==> config.mk <==
export PLATFORM = asap7
export DESIGN_NAME = mips32_boot_loader
export DESIGN_NICKNAME = d
export VERILOG_FILES = /design/src/rtl/mips32_pkg.sv /design/src/rtl/mips32_cycle_watchdog.sv /design/src/rtl/mips32_boot_loader.sv
export SDC_FILE = /design/constraint.sdc
export NUM_CORES = 1
export LEC_CHECK = 0
export BUFFER_PORTS_ARGS = -buffer_cell BUFx2_ASAP7_75t_R
export CORE_ASPECT_RATIO = 0.6
export CORE_MARGIN = 2
export CORE_UTILIZATION = 35
export CORNER = WC
export CTS_CLUSTER_SIZE = 20
export DETAILED_ROUTE_END_ITERATION = 8
export PLACE_DENSITY_LB_ADDON = 0.3
export SKIP_LAST_GASP = 1
export SYNTH_ARGS = -nofsm -noshare
export SYNTH_HDL_FRONTEND = slang
export SYNTH_SLANG_ARGS = --single-unit
==> constraint.sdc <==
# times in ps, capacitances in fF
create_clock -name clk -period 1890 [get_ports clk]
set_input_delay 378 -clock clk [delete_from_list [all_inputs] [get_ports clk]]
set_output_delay 378 -clock clk [all_outputs]
set_load 1 [all_outputs]
==> src/rtl/mips32_pkg.sv <==
// Shared types and header field layout for the mips32 program loader.
// Stream headers carry LAST, TGT, COUNT and BASE in one word.
package mips32_pkg;

   typedef enum logic [2:0] {
      IDLE,
      HDR,
      DATA,
      RUN,
      DONE
   } state_t;

   localparam int LAST_BIT = 31;
   localparam int TGT_BIT  = 30;
   localparam int CNT_MSB  = 29;
   localparam int CNT_LSB  = 16;
   localparam int CNT_W    = CNT_MSB - CNT_LSB + 1;

   localparam logic TGT_IMEM = 1'b0;
   localparam logic TGT_DMEM = 1'b1;

   function automatic logic [CNT_W-1:0] hdr_count(
      input logic [31:0] w
   );
      return w[CNT_MSB:CNT_LSB];
   endfunction

endpackage

==> src/rtl/mips32_cycle_watchdog.sv <==
// RUN-cycle counter with optional limit; a halt in the same cycle
// as the limit wins, so expire without timed_out means a clean halt.
module mips32_cycle_watchdog #(
   parameter int CYCLE_W = 16
) (
   input  logic               clk,
   input  logic               rst,
   input  logic               clear,
   input  logic               enable,
   input  logic [CYCLE_W-1:0] limit,
   input  logic               halted,
   output logic [CYCLE_W-1:0] count,
   output logic               expire,
   output logic               timed_out
);

   logic [CYCLE_W-1:0] count_inc;
   logic               limit_hit;

   assign count_inc = count + CYCLE_W'(1);
   assign limit_hit = enable && (limit != '0) && (count_inc == limit);
   assign expire    = enable && (halted || limit_hit);
   assign timed_out = limit_hit && !halted;

   always_ff @(posedge clk or posedge rst) begin
      if (rst) begin
         count <= '0;
      end else if (clear) begin
         count <= '0;
      end else if (enable && (count != '1)) begin
         count <= count_inc;
      end
   end

endmodule

==> src/rtl/mips32_boot_loader.sv <==
// Streams header/payload words into imem or dmem, then runs the core
// under a cycle watchdog until it halts or the limit expires.
module mips32_boot_loader
   import mips32_pkg::*;
#(
   parameter int ADDR_W  = 10,
   parameter int DATA_W  = 32,
   parameter int CYCLE_W = 16
) (
   input  logic               clk,
   input  logic               rst,
   input  logic               start,
   input  logic               s_valid,
   output logic               s_ready,
   input  logic [DATA_W-1:0]  s_data,
   output logic               imem_we,
   output logic               dmem_we,
   output logic [ADDR_W-1:0]  mem_addr,
   output logic [DATA_W-1:0]  mem_wdata,
   output logic               cpu_run,
   input  logic               cpu_halted,
   input  logic [CYCLE_W-1:0] cycle_limit,
   output logic [CYCLE_W-1:0] cycles,
   output logic               done,
   output logic               timeout,
   output logic               err
);

   localparam int SUM_W = ((ADDR_W > CNT_W) ? ADDR_W : CNT_W) + 1;

   state_t state, state_nx;

   logic              tgt_q;
   logic              last_q;
   logic [CNT_W-1:0]  cnt_q;
   logic [CNT_W-1:0]  idx_q;
   logic [ADDR_W-1:0] ptr_q;

   logic              start_ok;
   logic              last_word;
   logic [CNT_W-1:0]  hdr_cnt;
   logic [ADDR_W-1:0] hdr_base;
   logic [SUM_W-1:0]  hdr_span;
   logic              hdr_wraps;
   logic              expire;
   logic              timed_out;
   logic              unused_data;

   assign start_ok  = start && ((state == IDLE) || (state == DONE));
   assign last_word = (idx_q + CNT_W'(1)) == cnt_q;
   assign hdr_cnt   = hdr_count(s_data[31:0]);
   assign hdr_base  = s_data[ADDR_W-1:0];
   assign hdr_span  = SUM_W'(hdr_base) + SUM_W'(hdr_cnt);
   assign hdr_wraps = hdr_span > (SUM_W'(1) << ADDR_W);
   assign unused_data = ^s_data;

   mips32_cycle_watchdog #(
      .CYCLE_W(CYCLE_W)
   ) u_wdog (
      .clk      (clk),
      .rst      (rst),
      .clear    (start_ok),
      .enable   (state == RUN),
      .limit    (cycle_limit),
      .halted   (cpu_halted),
      .count    (cycles),
      .expire   (expire),
      .timed_out(timed_out)
   );

   always_ff @(posedge clk or posedge rst) begin
      if (rst) begin
         state <= IDLE;
      end else begin
         state <= state_nx;
      end
   end

   always_comb begin
      state_nx = state;
      s_ready  = 1'b0;
      cpu_run  = 1'b0;
      done     = 1'b0;
      unique case (state)
         IDLE: begin
            if (start) state_nx = HDR;
         end
         HDR: begin
            s_ready = 1'b1;
            if (s_valid) begin
               if (hdr_cnt != '0) begin
                  state_nx = DATA;
               end else if (s_data[LAST_BIT]) begin
                  state_nx = RUN;
               end
            end
         end
         DATA: begin
            s_ready = 1'b1;
            if (s_valid && last_word) begin
               state_nx = last_q ? RUN : HDR;
            end
         end
         RUN: begin
            cpu_run = 1'b1;
            if (expire) state_nx = DONE;
         end
         DONE: begin
            done = 1'b1;
            if (start) state_nx = HDR;
         end
         default: state_nx = IDLE;
      endcase
   end

   // Write port is registered so strobes never depend on s_valid
   // combinationally; address and data hold between writes.
   always_ff @(posedge clk or posedge rst) begin
      if (rst) begin
         tgt_q     <= TGT_IMEM;
         last_q    <= 1'b0;
         cnt_q     <= '0;
         idx_q     <= '0;
         ptr_q     <= '0;
         imem_we   <= 1'b0;
         dmem_we   <= 1'b0;
         mem_addr  <= '0;
         mem_wdata <= '0;
         timeout   <= 1'b0;
         err       <= 1'b0;
      end else begin
         imem_we <= 1'b0;
         dmem_we <= 1'b0;
         if (start_ok) begin
            timeout <= 1'b0;
            err     <= 1'b0;
         end
         if ((state == HDR) && s_valid) begin
            tgt_q  <= s_data[TGT_BIT];
            last_q <= s_data[LAST_BIT];
            cnt_q  <= hdr_cnt;
            ptr_q  <= hdr_base;
            idx_q  <= '0;
            if (hdr_wraps) err <= 1'b1;
         end
         if ((state == DATA) && s_valid) begin
            imem_we   <= (tgt_q == TGT_IMEM);
            dmem_we   <= (tgt_q == TGT_DMEM);
            mem_addr  <= ptr_q;
            mem_wdata <= s_data;
            ptr_q     <= ptr_q + ADDR_W'(1);
            idx_q     <= idx_q + CNT_W'(1);
         end
         if ((state == RUN) && expire) begin
            timeout <= timed_out;
         end
      end
   end

endmodule
After elaboration in Yosys (flattened, before gate mapping)
Index checks and enable logic that the tools add are counted.

Register bits: 105. Input bits: 53. Output and inout bits: 65. Logic and storage cells: 77.

$add $sub $neg: 4. Magnitude comparators: 1. Equal/unequal tests: 12. Muxes and demuxes: 24. Bitwise operators: 1. Reductions and logical operators: 22.

Operator list (number): 16-bit 2-to-1 mux (2); 14-bit 2-to-1 mux (2); 10-bit 2-to-1 mux (2); 3-bit 2-to-1 mux (6); 16-bit by 1-bit adder with 16-bit output, second input constant (1); 16-bit equality test (1); 16-bit inequality test, second input constant (1); 16-bit nonzero test (1); 10-bit by 14-bit adder with 15-bit output (1); 15-bit by 11-bit > comparator with 1-bit output, second input constant (1); 14-bit by 1-bit adder with 14-bit output, second input constant (1); 14-bit equality test (1); 14-bit nonzero test (1); 3-bit case mux with 4 select lines (1); 10-bit by 1-bit adder with 10-bit output, second input constant (1); 1-bit logical AND (10); 1-bit 2-to-1 mux (10); 3-bit by 2-bit equality test with 1-bit output, second input constant (2); 2-bit inequality test, second input constant (3); 2-bit nonzero test (3); 5-bit AND reduction (1); 2-bit OR reduction (2); 3-bit by 1-bit equality test with 1-bit output, second input constant (1); 3-bit equality test, second input constant (1); other kinds (7) (8).

Longest topological paths before layout
Gate-level depths: netlist (run 1).

Depth in word-level cells: 7. Gate-level depth with buffers: 10. Depth with buffers taken out: 8.

By module
Synthesis (run 1) repeated with hierarchy kept, for this count alone.

Cells, all modules: 755. Area total of the unflattened synthesis: 102.847 sq um.

By module, submodules not included: mips32_boot_loader (instances 1, cells each 555, area each 78.222 sq um, sequential area each 33.738 sq um); mips32_cycle_watchdog (instances 1, cells each 200, area each 24.626 sq um, sequential area each 6.065 sq um).

Worst setup path before layout (run 1)
Ideal clock, no wire load.

Path kind: input-to-reg. Start point: input port cycle_limit[2]. End point: register state[1]. Setup time: 11.9 ps. Arrival time: 796.3 ps. Data required time: 1878.1 ps. Setup slack: 1081.8 ps. Stages: 8. Path buffers: 0. Cell sequence: XNOR2x2 > XNOR2x2 > OR4x1 > OR3x1 > OR5x1 > OR5x1 > AO31x2 > OA21x2.

Word-level cells in the longest chain between the ends: 7. Elaborated cells between the ends (all ways): 8. Classes of those cells: 2 x eq/ne; 6 x reduce/logical.

Ends and longest elaborated chain: start, declared (RTL line mips32_boot_loader.sv:22) `input logic [CYCLE_W-1:0] cycle_limit,`; 16-bit nonzero test (RTL line mips32_cycle_watchdog.sv:21) `assign limit_hit = enable && (limit != '0) && (count_inc == limit);`; 1-bit logical AND (RTL line mips32_cycle_watchdog.sv:21); 1-bit logical AND (*) (RTL line mips32_cycle_watchdog.sv:21); 1-bit logical OR (*) (RTL line mips32_cycle_watchdog.sv:22) `assign expire = enable && (halted || limit_hit);`; 1-bit logical AND (*) (RTL line mips32_cycle_watchdog.sv:22); 2-bit inequality test (no line) (*); 5-bit AND reduction (no line) (*); end signal, assigned (RTL line mips32_boot_loader.sv:75) `state <= state_nx;`; end, declared (RTL line mips32_boot_loader.sv:31) `state_t state, state_nx;`.

Every way passes the cells marked *; elsewhere a longest branch is shown, timed or not. A chain may end at the register's enable or synchronous reset.

Worst setup path after layout (run 1)
Start point: input port s_valid. End point: register ptr_q[9].

Word-level cells in the longest chain between the ends: 2. Elaborated cells between the ends (all ways): 4. Classes of those cells: 1 x mux; 3 x reduce/logical.

Ends and longest elaborated chain: start, declared (RTL line mips32_boot_loader.sv:13) `input logic s_valid,`; 1-bit logical AND (on tied branches) (RTL line mips32_boot_loader.sv:146, mips32_boot_loader.sv:138); 10-bit 2-to-1 mux or 2-bit nonzero test (tied branches); end signal, assigned (RTL line mips32_boot_loader.sv:142) `ptr_q <= hdr_base;`; end signal, assigned (RTL line mips32_boot_loader.sv:151) `ptr_q <= ptr_q + ADDR_W'(1);`; end, declared (RTL line mips32_boot_loader.sv:37) `logic [ADDR_W-1:0] ptr_q;`.

Parallel ways exist; a longest one is shown, timed or not.

==> results.sh, run 1 <==
export IMPL_total_power_w=0.000271
export IMPL_grt_usage_pct=7.00
export IMPL_cts_root_buf="BUFx8"
export IMPL_final_cell_mix="BUFx2, DFFASRHQNx1, TIEHIx1, INVx1, OA21x2"
export IMPL_syn_inst=710
export IMPL_endpoint_kind="flop"
export IMPL_wl_per_cell_um=2.54
export IMPL_fin_util_pct=41.8
export IMPL_gp_congestion=0.575
export IMPL_synth_ff_type="DFFASRHQNx1"
export IMPL_critPathRequiredTime_ps=1940
export IMPL_nets=961
export IMPL_drive_above_1_share_pct=37.6
export IMPL_layout_commonest_cell="BUFx2"
export IMPL_final_antenna_net_count=0
export IMPL_cts_tree="built"
export IMPL_dr_pass1_iters=4
export IMPL_clk_latency_ps=83
export IMPL_synth_area_top_cells="DFFASRHQNx1, OA21x2, AO21x1, XNOR2x2, INVx1"
export IMPL_grt_pass1_vias=6445
export IMPL_worst_slew_pin_slew_ps=258
export IMPL_syn_to_final_growth_pct=15.8
export IMPL_num_io_pins=118
export IMPL_die_x_um=25.7
export IMPL_cp_arrival_ps=925
export IMPL_post_dp_hpwl_mm=1.92
export IMPL_finalCriticalPeriod_ps=874
export IMPL_clk_pin_slew_ps=27
export IMPL_grt_pass1_wl_mm=3.81
export IMPL_fin_skew_ps=5.72
export IMPL_synth_seq_cells=105
export IMPL_via_per_inst=7.42
export IMPL_grt_max_degree=55
export IMPL_max_freq_mhz=1140
export IMPL_ys_warn_count=1
export IMPL_p_leak_nw=1110
export IMPL_clock_path_buffers=2
export IMPL_worst_path_max_fanout=36
export IMPL_tns_ps=0
export IMPL_yosys_area_top_type="DFFASRHQNx1"
export IMPL_core_um2=275
export IMPL_avgSynthCellArea_um2=0.140
export IMPL_max_vdd_ir_drop_mv=0.904
export IMPL_rsz0062_at_grt="no"
export IMPL_post_cts_resized=0
export IMPL_die_y_um=17.0
export IMPL_antenna_cells=0
export IMPL_htree_levels=3
export IMPL_via_count=7476
export IMPL_maxCapViolCount=0
export IMPL_synth_distinct_cells=42
export IMPL_cts_setup_buffers=0
export IMPL_crit_type="in -> reg"
export IMPL_drt_total_wl_mm=2.56
export IMPL_startpoint_type="primary input"
export IMPL_cts_buffers=9
export IMPL_overflow=0
export IMPL_seq_area_frac_synth_pct=40.1
export IMPL_synthArstFlopShare_pct=100
export IMPL_dieArea_um2=439
export IMPL_syn_area_um2=99.3
export IMPL_postCtsHoldBufs=0
export IMPL_cts_sinks=105
export IMPL_status="complete, no violations"
export IMPL_drc=0
export IMPL_drv_slew=0
export IMPL_num_rows=47
export IMPL_setup_viol=0
export IMPL_post_route_period_util_pct=46.3
export IMPL_hold_viol_final=0
export IMPL_io_buffers=117
export IMPL_max_slew_margin_rel_pct=19.5
export IMPL_drt_iter0_markers=172
export IMPL_start_util_pct=36.1
export IMPL_synth_top_cell_area_share_pct=40.1
export IMPL_cellPowerDensity_nw_per_um2=2360
export IMPL_hold_path_class="reg -> reg"
area by class of cell:
cell class                      instances  area, um^2
Tie cell                              105        4.59
Fill cell                            1401         160
Clock inverter                          1      0.0729
Inverter                              103        4.55
Multi-Input combinational cell        462        51.9
Sequential cell                       105        39.8
Tap cell                               94        2.74
Timing Repair Buffer                  122        8.97
Clock buffer                           15        2.38
final timing paths:
kind,from,end,slack [ps],depth (start not counted)
setup / recovery,s_valid,ptr_q[9]$_DFFE_PP0P_,1016,6
hold / removal,mem_addr[0]$_DFFE_PP0P_,mem_addr[0]$_DFFE_PP0P_,84,1
setup reg to reg,u_wdog.count[0]$_DFFE_PP0P_,u_wdog.count[11]$_DFFE_PP0P_,1123,7
hold reg to reg,mem_addr[0]$_DFFE_PP0P_,mem_addr[0]$_DFFE_PP0P_,84,1
max in group asynchronous,rst,mem_addr[1]$_DFFE_PP0P_,1324,3
min in group asynchronous,rst,mem_wdata[15]$_DFFE_PP0P_,338,2
layer usage:
| layer | vias up | GRT usage [%] | routed length [um] |
|---|---|---|---|
| M7 | - | 0 | 0 |
| M6 | 0 | 0 | 0 |
| M5 | 0 | 2.44 | 132 |
| M4 | 93 | 3.50 | 324 |
| M3 | 472 | 11.1 | 1010 |
| M2 | 4200 | 17.6 | 1100 |
| M1 | 2711 | - | - |
where the power goes:
group | switching (W) | leakage (nW) | internal, W
Clock | 0.0000174 | 45.4 | 0.0000189
Combinational | 0.0000650 | 812 | 0.0000735
Sequential | 0.0000169 | 249 | 0.0000782
Total | 0.0000992 | 1110 | 0.000171
worst max-delay path: stages:
cell,delay [ps]
BUFx2,74
NAND2x1,150
BUFx5,119
AND2x2,95
OA21x2,54
AO221x1,28
state kept, by name, indices dropped and copies added (netlist names):
register / flops
u_wdog.count: 16
imem_we: 1
timeout: 1
ptr_q: 10
err: 1
tgt_q: 1
mem_addr: 10
state: 3
cnt_q: 14
dmem_we: 1
idx_q: 14
last_q: 1
mem_wdata: 32
synthesized netlist by cell type, types with 4 or more instances:
library cell / n
AO21x1: 74
MAJx2: 4
AND4x1: 4
BUFx2: 34
AND3x1: 21
AO32x1: 5
OAI22x1: 4
AOI21x1: 12
AO31x2: 7
OR4x2: 4
OR5x1: 8
NAND2x1: 28
NOR2x1: 18
OAI21x1: 31
OR4x1: 15
OA21x2: 83
AND5x1: 4
OR2x2: 14
INVx1: 103
DFFASRHQNx1: 105
XNOR2x2: 37
OR3x1: 21
XOR2x2: 21
AND2x2: 13
stage by stage:
step                setup WS (ps)  cells  instance area, um^2  hold WS (ps)
finish                       1016   1007                  115          83.8
CTS                          1031   1007                  115          85.2
global route                 1002   1007                  115          85.7
global placement              947    991                  113          84.9
detailed placement            938    991                  113          85.4
floorplan                    1018    814                  104          80.2
kinds of logic (layout without fill, tap and decap cells):
family / after synthesis / in the layout / synth area share [%]
other: 1 / 105 / 0.0441
flip-flops: 105 / 105 / 40.1
adder cells (fa/ha/maj): 4 / 4 / 0.529
XOR/XNOR: 61 / 61 / 9.90
buffers and inverters: 142 / 241 / 7.59
AND/OR/NAND/NOR: 157 / 157 / 15.0
AO/OA/AOI/OAI: 240 / 240 / 26.9
Note: power is estimated with default switching activity, not from simulation.
==> inputs of run 2 (changes only) <==
==> constraint.sdc (replaced) <==
# times in ps, capacitances in fF
create_clock -name clk -period 760 [get_ports clk]
set_input_delay 152 -clock clk [delete_from_list [all_inputs] [get_ports clk]]
set_output_delay 152 -clock clk [all_outputs]
set_load 1 [all_outputs]
==> run 2 against run 1 <==
  * Clock power increased to 2.5 times the previous value
  * Design area increased by 0.93%
  * Hold slack improved by 0.18 ps
  * Count of clock-buffer cells in the layout decreased by 1
  * Largest cell class unchanged
==> results.sh, run 2 (synthesized netlist as in run 1, its figures left out) <==
export IMPL_status="complete, no violations"
export IMPL_max_freq_mhz=1490
export IMPL_final_cells=1020
export IMPL_grt_use_m3_pct=11.2
export IMPL_grt_pass1_wl_mm=3.85
export IMPL_crit_family="simple AND/OR/NAND/NOR gates"
export IMPL_clk_latency_ps=82
export IMPL_drt_total_wl_mm=2.58
export IMPL_clk_pin_slew_ps=27
export IMPL_via_per_inst=7.43
export IMPL_critPathRequiredTime_ps=813
export IMPL_p_leak_nw=1130
export IMPL_gp_congestion=0.577
export IMPL_place_inst=1005
export IMPL_die_x_um=25.7
export IMPL_core_um2=275
export IMPL_worst_slack_ps=90.7
export IMPL_num_io_pins=118
export IMPL_cpMaxStageDelayCell="DFFASRHQNx1"
export IMPL_hold_start="mem_addr[3]$_DFFE_PP0P_"
export IMPL_postCtsHoldBufs=0
export IMPL_worst_path_max_fanout=8
export IMPL_cellPowerDensity_nw_per_um2=5830
export IMPL_cts_setup_buffers=0
export IMPL_htree_levels=3
export IMPL_use_m4_pct=3.36
export IMPL_path_cells="OR5x1, BUFx2, OR5x2, OR5x1, INVx1, AO31x2, AND5x1, OA21x2, AO21x2"
export IMPL_dr_pass1_iters=4
export IMPL_grt_usage_pct=7.07
export IMPL_layout_commonest_cell="BUFx2"
export IMPL_path_buf_inv=2
export IMPL_drive_above_1_share_pct=38.4
export IMPL_clock_path_buffers=2
export IMPL_dp_slack_ps=95.3
export IMPL_r2r_start="u_wdog.count[3]$_DFFE_PP0P_"
export IMPL_drv_slew=0
export IMPL_antenna_cells=0
export IMPL_drc=0
export IMPL_final_antenna_net_count=0
export IMPL_busiest_layer="M2"
export IMPL_worst_slew_pin_slew_ps=241
export IMPL_overflow=0
export IMPL_max_slew_margin_rel_pct=24.5
export IMPL_final_cell_mix="BUFx2, DFFASRHQNx1, TIEHIx1, INVx1, OA21x2"
export IMPL_max_vdd_ir_drop_mv=2.52
export IMPL_num_rows=47
export IMPL_post_dp_hpwl_mm=1.95
export IMPL_filler_cell_count=1393
export IMPL_maxCapViolCount=0
export IMPL_largest_reg_flops=32
export IMPL_cpMostUsedCell="OR5x1"
export IMPL_tns_ps=0
export IMPL_cp_arrival_ps=722
export IMPL_cts_sinks=105
export IMPL_post_cts_resized=0
export IMPL_dieArea_um2=439
export IMPL_crit_type="reg -> reg"
export IMPL_m2_usage_pct=17.9
export IMPL_grt_max_degree=56
export IMPL_die_y_um=17.0
export IMPL_wl_per_cell_um=2.53
export IMPL_via_count=7579
export IMPL_cts_root_buf="BUFx8"
export IMPL_setup_viol=0
export IMPL_setup_worst_path_start="u_wdog.count[3]$_DFFE_PP0P_"
export IMPL_regMostFlops="mem_wdata"
export IMPL_rsz0062_at_grt="no"
export IMPL_cts_buffers=9
export IMPL_reg_largest_list="mem_wdata (32), u_wdog.count (16)"
export IMPL_hold_viol_final=0
export IMPL_hold_path_class="reg -> reg"
export IMPL_endpoint_kind="flop"
export IMPL_start_util_pct=36.1
export IMPL_syn_to_final_growth_pct=16.9
export IMPL_nets=975
export IMPL_post_route_period_util_pct=88.1
export IMPL_finalCriticalPeriod_ps=669
export IMPL_drt_iter0_markers=164
export IMPL_slowest_delay_ps=127
export IMPL_grt_pass1_vias=6456
export IMPL_io_buffers=117
export IMPL_fin_util_pct=42.2
export IMPL_startpoint_type="flop"
export IMPL_cts_tree="built"
export IMPL_fin_skew_ps=5.17
==> run 2: cell count changes in the layout (fill, tap and decap cells not counted), sizes merged <==
cell,previous run,this run
BUF,137,150
==> run 2: metal layers <==
layer / share of wire [%] / vias up / wire [um]
M2: 43 / 4286 / 1110
M6: 0 / 0 / 0
M4: 12 / 85 / 316
M5: 5.0 / 0 / 128
M1: - / 2737 / -
M3: 40 / 471 / 1020
M7: 0 / - / 0
==> run 2: final cells by class <==
class	count	area (um^2)	share of cell area, %
Multi-Input combinational cell	462	51.9	44.7
Tie cell	105	4.59	3.96
Tap cell	94	2.74	2.36
Sequential cell	105	39.8	34.3
Inverter	103	4.55	3.92
Clock buffer	14	2.41	2.07
Clock inverter	1	0.0729	0.0628
Timing Repair Buffer	136	10.0	8.62
==> run 2: power by group <==
group          leakage [nW]  internal [W]  switching (W)
clock network          46.8     0.0000484      0.0000431
logic                   831      0.000185       0.000167
registers               249      0.000195      0.0000379
==> run 2: per-stage QoR <==
stage	hold slack [ps]	total power [W]	cell area, um^2
after floorplan	80.2	0.000515	104
after global placement	85.0	0.000588	114
after detailed placement	85.5	0.000590	114
after CTS	85.6	0.000682	116
after global routing	88.8	0.000708	116
final	84.0	0.000677	116
==> run 2: final timing paths <==
check,endpoint,slack (ps),cells after the start
max,state[2]$_DFFE_PP0P_,91,9
min,mem_addr[3]$_DFFE_PP0P_,84,1
max reg2reg,state[2]$_DFFE_PP0P_,91,9
min reg2reg,mem_addr[3]$_DFFE_PP0P_,84,1
max in group asynchronous,mem_addr[3]$_DFFE_PP0P_,461,3
min in group asynchronous,mem_wdata[13]$_DFFE_PP0P_,113,2
==> inputs of run 3 (changes only) <==
--- a/config.mk
+++ b/config.mk
@@ -5,6 +5,7 @@
 export SDC_FILE = /design/constraint.sdc
 export NUM_CORES = 1
 export LEC_CHECK = 0
+export ABC_AREA = 1
 export BUFFER_PORTS_ARGS = -buffer_cell BUFx2_ASAP7_75t_R
 export CORE_ASPECT_RATIO = 0.6
 export CORE_MARGIN = 2
==> constraint.sdc (replaced) <==
# times in ps, capacitances in fF
create_clock -name clk -period 660 [get_ports clk]
set_input_delay 132 -clock clk [delete_from_list [all_inputs] [get_ports clk]]
set_output_delay 132 -clock clk [all_outputs]
set_load 1 [all_outputs]
==> run 3 against run 2 <==
  * Count of clock-buffer cells in the layout shrank 4
  * Global-route usage down 0.16 points
  * Critical path depth shrank 3
  * Cell count rose by 15%
  * Hold slack better by 0.35 ps
  * Critical endpoint is now s_ready
==> results.sh, run 3 <==
export IMPL_status="complete, no violations"
export IMPL_drt_total_wl_mm=2.76
export IMPL_clk_latency_ps=85
export IMPL_drive_above_1_share_pct=23.4
export IMPL_gp_congestion=0.575
export IMPL_die_x_um=27.1
export IMPL_ys_top_cells_by_count="INVx1, DFFASRHQNx1, NAND2x1"
export IMPL_post_route_period_util_pct=95.4
export IMPL_final_antenna_net_count=0
export IMPL_maxCapViolCount=0
export IMPL_yosysMostFrequentCell="INVx1"
export IMPL_synth_top_cell_area_share_pct=35.4
export IMPL_post_dp_hpwl_mm=2.16
export IMPL_core_um2=311
export IMPL_worst_slew_pin_slew_ps=198
export IMPL_grt_usage_pct=6.90
export IMPL_synth_ff_type="DFFASRHQNx1"
export IMPL_netSwitchingFraction_pct=41.5
export IMPL_cpMaxStageDelayCell="DFFASRHQNx1"
export IMPL_cts_sinks=105
export IMPL_filler_cell_count=1620
export IMPL_seq_area_um2=39.8
export IMPL_num_io_pins=118
export IMPL_syn_inst=884
export IMPL_grt_pass1_vias=7348
export IMPL_synth_seq_cells=105
export IMPL_slowest_delay_ps=119
export IMPL_dr_pass1_iters=4
export IMPL_nets=1122
export IMPL_max_freq_mhz=1590
export IMPL_yosys_area_top_type="DFFASRHQNx1"
export IMPL_syn_to_final_growth_pct=13.7
export IMPL_hold_path_class="reg -> reg"
export IMPL_synth_area_top_cells="DFFASRHQNx1, INVx1, NAND2x1, NOR2x1, AND3x1"
export IMPL_grt_pass1_wl_mm=4.18
export IMPL_largest_reg_flops=32
export IMPL_clk_pin_slew_ps=30
export IMPL_dieArea_um2=485
export IMPL_cpMostUsedCell="INVx1"
export IMPL_m2_usage_pct=17.4
export IMPL_drv_slew=0
export IMPL_num_rows=50
export IMPL_hold_viol_final=0
export IMPL_max_slew_margin_rel_pct=38.1
export IMPL_path_buf_inv=4
export IMPL_hold_slack_ps=84.3
export IMPL_regMostFlops="mem_wdata"
export IMPL_antenna_cells=0
export IMPL_via_count=8273
export IMPL_startpoint_type="flop"
export IMPL_endpoint_kind="output pin"
export IMPL_multi_input_area_um2=60.9
export IMPL_setup_viol=0
export IMPL_tns_ps=0
export IMPL_ys_warn_count=1
export IMPL_crit_type="reg -> out"
export IMPL_m2Wirelength_mm=1.17
export IMPL_crit_family="buffers and inverters"
export IMPL_overflow=0
export IMPL_clockPowerShare_pct=14.5
export IMPL_cts_tree="built"
export IMPL_power_internal_w=0.000406
export IMPL_p_leak_nw=1190
export IMPL_cts_setup_buffers=0
export IMPL_avgSynthCellArea_um2=0.127
export IMPL_worst_path_max_fanout=50
export IMPL_grt_max_degree=51
export IMPL_htree_levels=3
export IMPL_busiest_layer="M2"
export IMPL_fin_skew_ps=6.60
export IMPL_cts_buffers=9
export IMPL_synthArstFlopShare_pct=100
export IMPL_comb_power_share_pct=51.1
export IMPL_power_switching_w=0.000289
export IMPL_use_m4_pct=2.86
export IMPL_final_cell_mix="INVx1, BUFx2, DFFASRHQNx1, TIEHIx1, NAND2x1"
export IMPL_cellPowerDensity_nw_per_um2=5440
export IMPL_io_buffers=117
export IMPL_wl_per_cell_um=2.35
export IMPL_syn_area_um2=112
export IMPL_seq_power_share_pct=34.3
export IMPL_finalCriticalPeriod_ps=630
export IMPL_drc=0
export IMPL_dp_slack_ps=49.2
export IMPL_dr_wl_m3_mm=1.14
export IMPL_start_util_pct=36.1
export IMPL_grt_use_m3_pct=11.6
export IMPL_clock_path_buffers=2
export IMPL_m4WireLength_um=320
export IMPL_r2r_slack_ps=45
export IMPL_critPathRequiredTime_ps=528
export IMPL_reg_largest_list="mem_wdata (32), u_wdog.count (16)"
export IMPL_path_cells="INVx1, AND3x1, BUFx5, INVx1, NAND2x1, BUFx2"
export IMPL_die_y_um=17.9
export IMPL_synth_distinct_cells=38
export IMPL_max_vdd_ir_drop_mv=1.57
export IMPL_rsz0062_at_grt="no"
export IMPL_via_per_inst=7.05
export IMPL_seq_area_frac_synth_pct=35.4
export IMPL_worst_slack_ps=30.2
export IMPL_cts_root_buf="BUFx8"
export IMPL_drt_iter0_markers=176
export IMPL_cp_arrival_ps=498
export IMPL_layout_commonest_cell="INVx1"
==> run 3: changes by cell type after synthesis, moves of 18 or more <==
cell / change
AO32x1: +23
NAND3x1: +26
NOR2x1: +59
INVx1: +54
OA21x2: -77
OR3x1: -18
BUFx2: +23
AND3x1: +49
XNOR2x2: -30
NAND2x1: +50
==> run 3: repair_timing <==
item                       CTS  global route
setup endpoints to repair    0             1
hold buffers                 0             0
gates resized for setup      0             1
==> run 3: worst paths after layout <==
path                                                  end                         from  depth (start not counted)
worst max register to register       state[1]$_DFFE_PP0P_  u_wdog.count[0]$_DFFE_PP0P_                         12
max in group asynchronous           cnt_q[13]$_DFFE_PP0P_                          rst                          3
worst min register to register    mem_addr[0]$_DFFE_PP0P_      mem_addr[0]$_DFFE_PP0P_                          1
worst max-delay path                              s_ready         state[1]$_DFFE_PP0P_                          6
min in group asynchronous       mem_wdata[12]$_DFFE_PP0P_                          rst                          2
worst min-delay path              mem_addr[0]$_DFFE_PP0P_      mem_addr[0]$_DFFE_PP0P_                          1
==> run 3: cell type report <==
cell class	count	area share (%)
Multi-Input combinational cell	559	47.7
Sequential cell	105	31.2
Timing Repair Buffer	130	7.59
Inverter	159	5.51
Tie cell	105	3.60
Tap cell	100	2.28
Clock buffer	10	1.39
Clock inverter	6	0.776
==> run 3: cells by family (layout without fill, tap and decap cells) <==
| logic type | after synthesis | after routing | share of synthesized area, % |
|---|---|---|---|
| simple gates | 319 | 319 | 28.9 |
| fa+ha+maj | 1 | 1 | 0.117 |
| buf+inv | 219 | 305 | 10.3 |
| compound gates | 190 | 190 | 18.2 |
| other cells | 1 | 105 | 0.0389 |
| flops | 105 | 105 | 35.4 |
| xor+xnor | 49 | 49 | 7.05 |
==> run 3: power by group through the flow <==
| stage | combinational (W) | clock, W | sequential (W) |
|---|---|---|---|
| 3_5_place_dp | 0.000358 | 0 | 0.000242 |
| 4_1_cts | 0.000359 | 0.000103 | 0.000239 |
| 2_1_floorplan | 0.000289 | 0 | 0.000235 |
| 6_report | 0.000356 | 0.000101 | 0.000239 |
| 5_1_grt | 0.000378 | 0.000108 | 0.000242 |
| 3_3_place_gp | 0.000356 | 0 | 0.000241 |
==> run 3: routing by layer <==
layer / up-vias / part of all wire (%)
M4: 105 / 12
M2: 4545 / 43
M1: 3085 / -
M6: 0 / 0
M7: - / 0
M5: 2 / 4.6
M3: 536 / 41
==> run 3: metrics by stage <==
step | cells | util, % | instance area (um^2) | power [W]
after floorplan | 988 | - | 117 | 0.000525
after global placement | 1158 | 40.1 | 125 | 0.000597
after detailed placement | 1158 | 40.1 | 125 | 0.000599
after CTS | 1174 | 41.0 | 128 | 0.000701
after global routing | 1174 | 41.0 | 128 | 0.000729
final | 1174 | 41.0 | 128 | 0.000696
==> run 3: worst reg2reg max path, delay by kind of cell, from the launching register on <==
kind	cells	stage delay [ps]
xor gates and xnor gates	2	99
DFF	1	134
AOI/OAI and AO/OA	3	80
and+or+nand+nor	7	272
